===== src/rtl/mem_access_unit.sv =====
// Load/store unit for the MEM stage: issues one data-memory request per
// aligned access, stalls the pipeline until ack or timeout, then returns the
// lane-extracted, sign/zero-extended load result.
module mem_access_unit #(
  parameter int NB_REG     = 32,
  parameter int NB_TIMEOUT = 8
) (
  input  logic              i_clock,
  input  logic              i_reset,
  input  logic              i_valid,
  input  logic [NB_REG-1:0] i_alu_result,
  input  logic [NB_REG-1:0] i_write_data,
  input  logic              i_mem_read,
  input  logic              i_mem_write,
  input  logic [1:0]        i_width,
  input  logic              i_unsigned,
  output logic              o_mem_req,
  output logic [NB_REG-1:0] o_mem_addr,
  output logic [NB_REG-1:0] o_mem_wdata,
  output logic [3:0]        o_mem_be,
  output logic              o_mem_we,
  input  logic              i_mem_ack,
  input  logic [NB_REG-1:0] i_mem_rdata,
  output logic              o_stall,
  output logic              o_done,
  output logic [NB_REG-1:0] o_load_data,
  output logic              o_misaligned,
  output logic              o_bus_error
);

  typedef enum logic [1:0] {IDLE = 2'd0, BUSY = 2'd1, DONE = 2'd2} state_t;

  // Last counter value before the limit: a miss here means the limit is hit.
  localparam logic [NB_TIMEOUT-1:0] CNT_LAST = {{(NB_TIMEOUT-1){1'b1}}, 1'b0};

  state_t                state_q, state_d;
  logic [NB_REG-1:0]     addr_q, wdata_q, load_q;
  logic [3:0]            be_q;
  logic [1:0]            width_q, off_q;
  logic                  uns_q, we_q, berr_q, mis_q;
  logic [NB_TIMEOUT-1:0] cnt_q;

  logic              access, aligned, start, mis_d, timeout;
  logic [3:0]        be_d;
  logic [NB_REG-1:0] wdata_d, ext;
  logic [7:0]        byte_v;
  logic [15:0]       half_v;

  assign access  = i_valid & (i_mem_read | i_mem_write);
  assign start   = (state_q == IDLE) & access & aligned;
  assign mis_d   = (state_q == IDLE) & access & ~aligned;
  assign timeout = (state_q == BUSY) & ~i_mem_ack & (cnt_q == CNT_LAST);

  // Alignment check, lane enables and replicated store data for the request.
  always_comb begin
    aligned = 1'b0;
    be_d    = 4'b1111;
    wdata_d = i_write_data;
    case (i_width)
      2'b00: begin
        aligned = 1'b1;
        be_d    = 4'b0001 << i_alu_result[1:0];
        wdata_d = NB_REG'({4{i_write_data[7:0]}});
      end
      2'b01: begin
        aligned = ~i_alu_result[0];
        be_d    = 4'b0011 << i_alu_result[1:0];
        wdata_d = NB_REG'({2{i_write_data[15:0]}});
      end
      2'b10:   aligned = (i_alu_result[1:0] == 2'b00);
      default: aligned = 1'b0;
    endcase
  end

  // Pick the addressed lane out of the read word and extend it.
  always_comb begin
    byte_v = i_mem_rdata[{off_q, 3'b000} +: 8];
    half_v = i_mem_rdata[{off_q[1], 4'b0000} +: 16];
    case (width_q)
      2'b00:   ext = {{(NB_REG-8){byte_v[7] & ~uns_q}}, byte_v};
      2'b01:   ext = {{(NB_REG-16){half_v[15] & ~uns_q}}, half_v};
      default: ext = i_mem_rdata;
    endcase
  end

  // Next-state logic: DONE is reached by ack or by timeout, and lasts one cycle.
  always_comb begin
    state_d = state_q;
    case (state_q)
      IDLE:    if (start) state_d = BUSY;
      BUSY:    if (i_mem_ack || timeout) state_d = DONE;
      DONE:    state_d = IDLE;
      default: state_d = IDLE;
    endcase
  end

  // State register.
  always_ff @(posedge i_clock) begin
    if (i_reset) state_q <= IDLE;
    else         state_q <= state_d;
  end

  // Request capture, timeout counter, load result and one-cycle error pulses.
  always_ff @(posedge i_clock) begin
    if (i_reset) begin
      addr_q  <= '0;
      wdata_q <= '0;
      load_q  <= '0;
      be_q    <= '0;
      width_q <= '0;
      off_q   <= '0;
      uns_q   <= 1'b0;
      we_q    <= 1'b0;
      berr_q  <= 1'b0;
      mis_q   <= 1'b0;
      cnt_q   <= '0;
    end else begin
      mis_q  <= mis_d;
      berr_q <= 1'b0;
      if (start) begin
        addr_q  <= {i_alu_result[NB_REG-1:2], 2'b00};
        off_q   <= i_alu_result[1:0];
        wdata_q <= wdata_d;
        be_q    <= be_d;
        width_q <= i_width;
        uns_q   <= i_unsigned;
        we_q    <= i_mem_write;   // write wins when both are requested
        cnt_q   <= '0;
      end
      if (state_q == BUSY) begin
        if (i_mem_ack) begin
          if (!we_q) load_q <= ext;
        end else if (timeout) begin
          load_q <= '0;
          berr_q <= 1'b1;
        end else begin
          cnt_q <= cnt_q + 1'b1;
        end
      end
    end
  end

  assign o_mem_req    = (state_q == BUSY);
  assign o_done       = (state_q == DONE);
  assign o_stall      = start | (state_q == BUSY);
  assign o_mem_addr   = addr_q;
  assign o_mem_wdata  = wdata_q;
  assign o_mem_be     = be_q;
  assign o_mem_we     = we_q;
  assign o_load_data  = load_q;
  assign o_misaligned = mis_q;
  assign o_bus_error  = berr_q;

endmodule


===== config.mk =====
export PLATFORM = asap7
export DESIGN_NAME = mem_access_unit
export DESIGN_NICKNAME = d
export VERILOG_FILES = /design/src/rtl/mem_access_unit.sv
export SDC_FILE = /design/constraint.sdc
export NUM_CORES = 1
export LEC_CHECK = 0
export ABC_AREA = 1
export BUFFER_PORTS_ARGS = -buffer_cell BUFx2_ASAP7_75t_R
export CORE_AREA = 1 1 17.4 17.6
export CORNER = TC
export DETAILED_ROUTE_END_ITERATION = 10
export DIE_AREA = 0 0 18.4 18.6
export PLACE_DENSITY_LB_ADDON = 0.3
export SYNTH_ARGS = -nofsm -noshare
export SYNTH_HDL_FRONTEND = slang
export SYNTH_SLANG_ARGS = --single-unit

===== constraint.sdc =====
# times in ps, capacitances in fF
create_clock -name i_clock -period 310 [get_ports i_clock]
set_input_delay 62 -clock i_clock [delete_from_list [all_inputs] [get_ports i_clock]]
set_output_delay 62 -clock i_clock [all_outputs]
set_load 1 [all_outputs]

Word-level counts from Yosys, hierarchy flattened
Cells that the tools add are included.
{ "word_totals": {"elab_cells": 65, "out_inout_bits": 106, "reg_bits": 116} }
{ "op_classes": {"n_eq_ne": 9, "mux": 15, "addsub": 1, "shift": 4, "n_bitwise": 15, "reduce_logical": 9} }
{ "op_table": {"columns": ["cell", "n"], "rows": [
  ["32-bit case mux with 2 select lines", 2],
  ["32-bit two-way mux", 3],
  ["8-bit two-way mux", 4],
  ["32-bit by 6-bit indexed part select with 16-bit output", 1],
  ["32-bit by 6-bit indexed part select with 8-bit output", 1],
  ["8-bit by 1-bit adder with 8-bit output, second input constant", 1],
  ["1-bit AND", 8],
  ["8-bit equality test, second input constant", 1],
  ["2-bit logical NOT", 4],
  ["4-bit case mux with 2 select lines", 1],
  ["2-bit by 1-bit equality test with 1-bit output, second input constant", 3],
  ["1-bit NOT", 5],
  ["2-bit equality test, second input constant", 2],
  ["2-bit two-way mux", 2],
  ["2-bit != test, second input constant", 2],
  ["2-bit case mux with 2 select lines", 1],
  ["1-bit by 2-bit left shift with 4-bit output, first input constant", 1],
  ["2-bit by 2-bit left shift with 4-bit output, first input constant", 1],
  ["1-bit case mux with 3 select lines", 1],
  ["3-bit AND reduction", 1],
  ["3-bit OR reduction", 1],
  ["2-bit by 1-bit != test with 1-bit output, second input constant", 1],
  ["1-bit OR", 2],
  ["2-bit AND reduction", 1],
  ["3 further kinds", 3]
]} }

Depth between registers and ports, before layout
Gate-level depths: netlist of the first run.
{ "depth": {"word_depth": 8, "ltp_mapped": 9, "ltp_nobuf": 8} }

Worst setup path before layout of the first run
Ideal clock, no wire load.
{ "synth_timing": {"kind": "input-to-output", "from": "input port i_alu_result[1]", "to": "output port o_stall", "path_slack_ps": 31.4, "t_arrival_ps": 216.6, "path_buffers": 1, "path_stages": 7, "required_time_ps": 248.0, "path_cell_list": "INVx1 > AO21x1 > OAI21x1 > NOR2x2 > INVx2 > BUFx2 > NAND2x1"} }
{ "synth_via": {"elab_chain_len": 4} }
{ "synth_rtl": {"columns": ["item", "line", "text"], "rows": [
  ["start: declaration", "11", "input logic [NB_REG-1:0] i_alu_result,"],
  ["2-bit logical NOT", "70", "2'b10: aligned = (i_alu_result[1:0] == 2'b00);"],
  ["1-bit case mux with 3 select lines", "59", "case (i_width)"],
  ["1-bit AND", "50", "assign start = (state_q == IDLE) & access & aligned;"],
  ["1-bit OR", "145", "assign o_stall = start | (state_q == BUSY);"],
  ["end: declaration", "24", "output logic o_stall,"]
]} }
Every way passes these cells.

Final worst setup path of the first run
{ "layout_timing": {"from": "register state_q[1]", "to": "output port o_stall"} }
{ "layout_via": {"elab_chain_len": 4, "word_cells_on_any_way": 5, "classes_between": "eq/ne: 1; bitwise: 3; reduce/logical: 1"} }
{ "layout_rtl": {"columns": ["item", "line", "text"], "rows": [
  ["start: declaration", "36", "state_t state_q, state_d;"],
  ["start signal: assignment", "100", "else state_q <= state_d;"],
  ["2-bit logical NOT", "50", null],
  ["1-bit AND (2 in series)", "50", null],
  ["1-bit OR *", "145", null]
]} }
Mark *: on every way between the ends. The rest lies on a longest branch, timed or not.

==> run_results.csv, run 1 <==
group,metric,value,unit
outcome,status,"completed",
synthesis,yosys.cell_count.top_type,"INVx1",
placed_design,dp_slack,18.8,ps
cts,cts_num_sinks,116,
synthesis,synthesis.instances,764,
cts,numCtsBuffers,17,
finish,syn2layout_area_growth,29.1,%
critical_path,rr_worst_depth,9,
routing,wl_m4,264,µm
grt,grt_pass1_vias,6628,
finish,fillers,1383,
synthesis,yosysWarnings,1,
die,rows,61,
min_path,hold_class,"primary input to flop",
die,die_w,18.4,µm
synthesis,yosysUniqueCellTypes,29,
finish,antenna_cells,0,
synthesis,ys_async_sr_fraction,0,
power_and_ir_drop,pwr-share-comb,0.172,
die,io_pins,211,
min_path,hold_end,"o_mem_wdata[2]",
die,die_area,342,µm²
placed_design,hpwl,1640,µm
sta,slew_viol_final,0,
routing,wl_m2,891,µm
critical_path,r2r-end,"o_mem_addr[7]",
finish,nNetsFinal,1109,
sta,worst_slew_pin_slew,146,ps
critical_path,r2r_slack,24,ps
synthesis,synth_top_area_frac,0.365,
critical_path,worstSetupPathType,"flop to output pin",
synthesis,synth_area_leaders,"DFFHQNx1 36%, OAI21x1 14%, AOI21x1 13%",
grt,grt_max_degree,56,
grt,grt_pass1_wl,3390,µm
power_and_ir_drop,p_seq_frac,0.381,
routing,wl_m3,896,µm
critical_path,cp_max_fo,2,
routing,ant_nets,0,
routing,via_count,7080,
sta,period_needed,305,ps
cts,cts_tree,"built",
power_and_ir_drop,p_leak,109,nW
critical_path,worstPathRequired,248,ps
synthesis,seq_area_frac_synth,0.365,
cts,cts.clk_slew.worst_paths,16,ps
sta,setup_viol,0,
cts,clock_latency,83,ps
power_and_ir_drop,p_switching,0.371,mW
sta,hold_ws,5.08,ps
routing,drc,0,
critical_path,reg2reg_from,"state_q[1]",
synthesis,yosysTopAreaCell,"DFFHQNx1",
die,die_h,18.6,µm
critical_path,crit_arrival,243,ps
grt,grt_use_total,0.0767,
die,start_util,0.344,
finish,fin_cells,1139,
sta,max_freq,3280,MHz
synthesis,ys.flop_type,"DFFHQNx1",
synthesis,synth-seq-cells,116,
routing,viasPerCell,6.22,
routing,wirelength,2150,µm
power_and_ir_drop,switching_share,0.286,
grt,grt-ovfl-total,0,
cts,cts_max_level,4,
power_and_ir_drop,p_clk_frac,0.447,
synthesis,synthesis.area,92.7,µm²
cts,clock_path_buffers,2,
sta,skew,4.69,ps
sta,fin_crit_sh,0.982,
die,core_area,269,µm²
cts,cts_root_buf,"BUFx4",
min_path,hold_depth,3,
finish,layout-drive-gt1-share,0.388,
routing,drt_iter0_markers,52,
power_and_ir_drop,internal-power,0.923,mW
placed_design,gp_congestion,0.558,
routing,drtPass1Iterations,4,
placed_design,port_buffers,208,
sta,layout_setup_ws,5.43,ps
power_and_ir_drop,peakVddDrop,3.40,mV
sta,tns,0,ps
sta,rsz0062_at_grt,"true",
placed_design,place_inst,1068,
critical_path,critPathLaunchType,"flop",
synthesis,synth_area_per_cell,0.121,µm²
power_and_ir_drop,powerDensity,10800,nW/µm²
run,drv_cap,0,
sta,slew_headroom,0.545,
min_path,hold_start,"i_write_data[2]",
critical_path,endpoint_kind,"output pin",
routing,wl_per_cell,1.88,µm
synthesis,synthTopCellsByCount,"142 x INVx1, 116 x DFFHQNx1, 110 x OAI21x1",
sta,hold_viol,0,
==> flip-flops by register name, indices dropped and copies added, names as in the netlist <==
name,flops
o_bus_error,1
o_mem_be,4
o_load_data,32
off_q,2
cnt_q,8
uns_q,1
width_q,2
o_mem_addr,30
o_mem_wdata,32
o_mem_we,1
state_q,2
o_misaligned,1
==> power by group through the flow <==
stage | clock (mW) | sequential (mW) | combinational (mW)
final | 0.579 | 0.492 | 0.223
after global routing | 0.601 | 0.493 | 0.236
after CTS | 0.587 | 0.493 | 0.223
after detailed placement | 0 | 0.507 | 0.215
after global placement | 0 | 0.507 | 0.215
after floorplan | 0 | 0.505 | 0.151
==> per-stage QoR <==
step / total power, mW / cell area [µm²] / util
2_1_floorplan: 0.656 / 92.7 / -
3_3_place_gp: 0.722 / 110 / 0.408
3_5_place_dp: 0.722 / 110 / 0.408
4_1_cts: 1.30 / 119 / 0.442
5_1_grt: 1.33 / 120 / 0.444
6_report: 1.29 / 120 / 0.444
==> worst max-delay path: stages (launching register included) <==
cell and delay [ps]:
DFFHQNx1 52, AND2x2 28, NAND3x1 22, NOR2x2 18, INVx4 11, NAND2x2 8
BUFx3 18
==> cell families (layout without fill, tap and decap cells) <==
logic type / Yosys count / in the layout / share of synthesized area
flops: 116 / 116 / 0.365
other cells: 1 / 2 / 0.000472
simple gates: 148 / 148 / 0.146
buf+inv: 194 / 446 / 0.115
compound gates: 305 / 305 / 0.374
==> worst max-delay path by stage <==
stage | endpoint | slack [ps] | startpoint | cells after the start
2_1_floorplan | o_stall | 31 | i_alu_result[1] | 7
3_3_place_gp | o_mem_wdata[3] | 21 | i_width[1] | 9
3_5_place_dp | o_mem_wdata[19] | 19 | i_width[1] | 9
4_1_cts | o_stall | 0.07 | state_q[0] | 6
5_1_grt | o_stall | -10 | state_q[1] | 6
6_report | o_stall | 5 | state_q[1] | 6
==> layer usage <==
layer / GRT usage / part of all wire
M7: 0 / 0
M6: 0 / 0
M5: 0.0266 / 0.043
M4: 0.0439 / 0.12
M3: 0.131 / 0.42
M2: 0.179 / 0.42
==> cells in the final DEF, fill, tap and decap left out <==
| cell type | Yosys | routed |
|---|---|---|
| BUFx2 | 36 | 242 |
| INVx1 | 142 | 140 |
| DFFHQNx1 | 116 | 116 |
| OAI21x1 | 110 | 110 |
| AOI21x1 | 105 | 105 |
| AND2x2 | 65 | 65 |
| AO21x1 | 50 | 50 |
| NOR2x1 | 43 | 43 |
| BUFx3 | 10 | 21 |
| OA21x2 | 18 | 18 |
| BUFx10 | 1 | 18 |
| NAND2x1 | 18 | 17 |
| OAI22x1 | 12 | 12 |
| AND3x1 | 9 | 9 |
| AOI211x1 | 7 | 7 |
| INVx5 | 1 | 5 |
| BUFx6f | 1 | 5 |
| NAND3x1 | 4 | 4 |
| NOR2x2 | 3 | 3 |
| BUFx24 | 0 | 3 |
| INVx3 | 0 | 2 |
| AOI22x1 | 2 | 2 |
| AND5x1 | 2 | 2 |
| OR3x1 | 2 | 2 |
| TIELOx1 | 1 | 2 |
| CKINVDCx6p67 | 0 | 2 |
| CKINVDCx5p33 | 0 | 2 |
| INVx6 | 0 | 2 |
| INVx2 | 1 | 1 |
| OR2x2 | 1 | 1 |
| INVx4 | 0 | 1 |
| NAND2x2 | 0 | 1 |
| INVx8 | 1 | 1 |
| AO21x2 | 1 | 1 |
| NOR3x1 | 1 | 1 |
| BUFx4 | 0 | 1 |
==> cell type report <==
| cell class | instances | area (µm²) | area share |
|---|---|---|---|
| Multi-Input combinational cell | 453 | 48.3 | 0.403 |
| Sequential cell | 116 | 33.8 | 0.283 |
| Timing Repair Buffer | 269 | 20.5 | 0.172 |
| Inverter | 145 | 6.59 | 0.0551 |
| Clock buffer | 21 | 4.75 | 0.0397 |
| Tap cell | 122 | 3.56 | 0.0297 |
| Clock inverter | 11 | 2.06 | 0.0172 |
| Tie cell | 2 | 0.0875 | 0.000731 |
==> repair_timing <==
item                       in CTS  in global routing
pin swaps                       3                  2
hold buffers                   29                  5
gates resized for setup         0                  2
setup buffers                   4                  1
hold endpoints to repair       29                  5
setup endpoints to repair       1                  1
(Power assumes the default switching activity.)
==> run 2, diff against run 1 <==
- ABC_AREA: 1 -> unset
- CORE_AREA: 1 1 17.4 17.6 -> 1 1 16.4 16.6
- DIE_AREA: 0 0 18.4 18.6 -> 0 0 17.4 17.6
==> run 2 against run 1 <==
Compared with the run above: the run now ends with negative setup slack unresolved; non-clock buffer count is 34 lower; worst setup slack worse by 13 ps; combinational power hardly changed; sequential cell count stayed put; largest cell class unchanged; core utilization is 0.081 points higher; synthesized cell count is 13% lower; via count is 5.6% lower; global-route usage is 0.61 points higher; largest power group unchanged; die area is 11% lower; fmax is 4.0% lower; sequential share of layout area is 3.9 points higher; worst hold slack better by 1.7 ps.
==> run_results.csv, run 2 <==
group,metric,value,unit
outcome,status,"complete, but fails checks",
outcome,violations,"negative setup slack",
critical_path,cp_max_fo,2,
synthesis,yosysWarnings,1,
synthesis,synth_fa_ha_area_frac,0,
min_path,hold_class,"primary input to flop",
grt,grt_pass1_wl,3200,µm
finish,nNetsFinal,972,
finish,final_cell_mix,"207 x BUFx2, 129 x INVx1, 116 x DFFHQNx1",
synthesis,synth_compound_area_frac,0.273,
cts,cts_tree,"built",
synthesis,synthesis.area,81.2,µm²
synthesis,seq_area_frac_synth,0.416,
sta,fin_crit_sh,1.02,
synthesis,yosysTopAreaCell,"DFFHQNx1",
synthesis,synth_area_per_cell,0.122,µm²
placed_design,gp_congestion,0.566,
cts,clock_path_buffers,2,
routing,drtPass1Iterations,4,
synthesis,ys_async_sr_fraction,0,
sta,period_needed,317,ps
finish,antenna_cells,0,
finish,syn2layout_area_growth,29.3,%
finish,fin_util,0.445,
placed_design,port_buffers,208,
die,start_util,0.344,
finish,layout-drive-gt1-share,0.465,
synthesis,synth-seq-cells,116,
synthesis,synthesis.instances,664,
grt,grt-ovfl-total,0,
die,die_area,306,µm²
critical_path,critPathLaunchType,"flop",
routing,drc,0,
sta,slew_headroom,0.619,
cts,cts_num_sinks,116,
die,io_pins,211,
critical_path,crit_arrival,255,ps
sta,hold_viol,0,
synthesis,ys.flop_type,"DFFHQNx1",
synthesis,synth_comb_area_leader,"compound AO/OA/AOI/OAI gates",
routing,ant_nets,0,
critical_path,worstSetupPathType,"flop to output pin",
power_and_ir_drop,powerDensity,12000,nW/µm²
sta,worst_slew_pin_slew,122,ps
routing,drt_iter0_markers,216,
placed_design,hpwl,1590,µm
routing,wl_per_cell,2.12,µm
synthesis,synth-xor-area-share,0.00197,
routing,wirelength,2110,µm
die,die_h,17.6,µm
power_and_ir_drop,p_total,1.26,mW
grt,grt_use_total,0.0828,
power_and_ir_drop,peakVddDrop,3.70,mV
die,core_area,236,µm²
cts,ctsHoldBuffers,0,
cts,cts_max_level,4,
synthesis,synthTopCellsByCount,"130 x INVx1, 116 x DFFHQNx1, 77 x OA211x2",
grt,grt_max_degree,77,
critical_path,worstPathRequired,248,ps
sta,hold_ws,6.79,ps
critical_path,endpoint_kind,"output pin",
grt,grt_pass1_vias,6188,
synthesis,synth_top_area_frac,0.416,
sta,setup_viol,1,
synthesis,synth_area_leaders,"DFFHQNx1 42%, OA211x2 11%, OR3x1 7.9%",
synthesis,yosys.cell_count.top_type,"INVx1",
routing,via_count,6680,
cts,cts.clk_slew.worst_paths,16,ps
cts,cts_root_buf,"BUFx4",
sta,layout_setup_ws,-7.21,ps
die,rows,57,
run,drv_cap,0,
cts,clock_latency,84,ps
power_and_ir_drop,p_leak,97.9,nW
synthesis,yosysUniqueCellTypes,28,
finish,layout.cells.most_common,"BUFx2",
sta,skew,5.59,ps
sta,max_freq,3150,MHz
synthesis,yosys.area_share.simple,0.190,
routing,viasPerCell,6.72,
sta,rsz0062_at_grt,"true",
die,die_w,17.4,µm
sta,slew_viol_final,0,
cts,numCtsBuffers,17,
[run 2: cells by family after synthesis]
family,count (synthesis)
other cells,1
buf+inv,182
simple gates,174
flops,116
compound gates,190
xor+xnor,1
[run 2: critical path: stages, from the launching register on]
cell and delay [ps]:
DFFHQNx1 52, OA211x2 46, NAND2x2 15, NOR2x1 15, OR2x2 25, BUFx3 18
[run 2: final timing paths]
path,from,to,slack [ps],cells after the start
min reg2reg,o_mem_be[0],o_mem_be[0],60,1
max reg2reg,cnt_q[2],o_load_data[20],15,5
max,state_q[0],o_stall,-7,5
min,i_reset,state_q[0],7,2
[run 2: power breakdown]
group / switching [mW] / internal, mW / total, mW
Sequential: 0.00883 / 0.482 / 0.491
Combinational: 0.106 / 0.115 / 0.221
Clock: 0.226 / 0.327 / 0.553
[run 2: stage by stage]
step                      cell area (µm²)  worst slack (ps)  cells  TNS [ps]
after floorplan                      81.3              4.24    665         0
after detailed placement             98.2              21.5    960         0
after global routing                  105             -20.4    994     -20.4
final                                 105             -7.21    994     -7.21
after global placement               98.2              23.3    960         0
after CTS                             105             -9.67    994     -9.67
[run 2: final cells by class]
| class | count | area (µm²) |
|---|---|---|
| clock buffer | 20 | 4.45 |
| clock inverter | 12 | 2.10 |
| fill | 1265 | 131 |
| inverter | 130 | 5.70 |
| multi-input combinational | 365 | 37.8 |
| sequential | 116 | 33.8 |
| tap | 114 | 3.32 |
| tie | 2 | 0.0875 |
| timing repair buffer | 235 | 17.7 |
[run 2: repair_timing]
action | in CTS | in global routing
setup buffers | 2 | 0
endpoints found under the hold margin | 0 | 0
pin swaps | 3 | 0
endpoints found under the setup margin | 1 | 1
gates resized for setup | 2 | 0
[run 2: layer usage]
| layer | share of wire | routed length, µm | track usage |
|---|---|---|---|
| M7 | 0 | 0 | 0 |
| M6 | 0 | 0 | 0 |
| M5 | 0.036 | 77 | 0.0229 |
| M4 | 0.14 | 286 | 0.0532 |
| M3 | 0.42 | 888 | 0.145 |
| M2 | 0.41 | 859 | 0.189 |
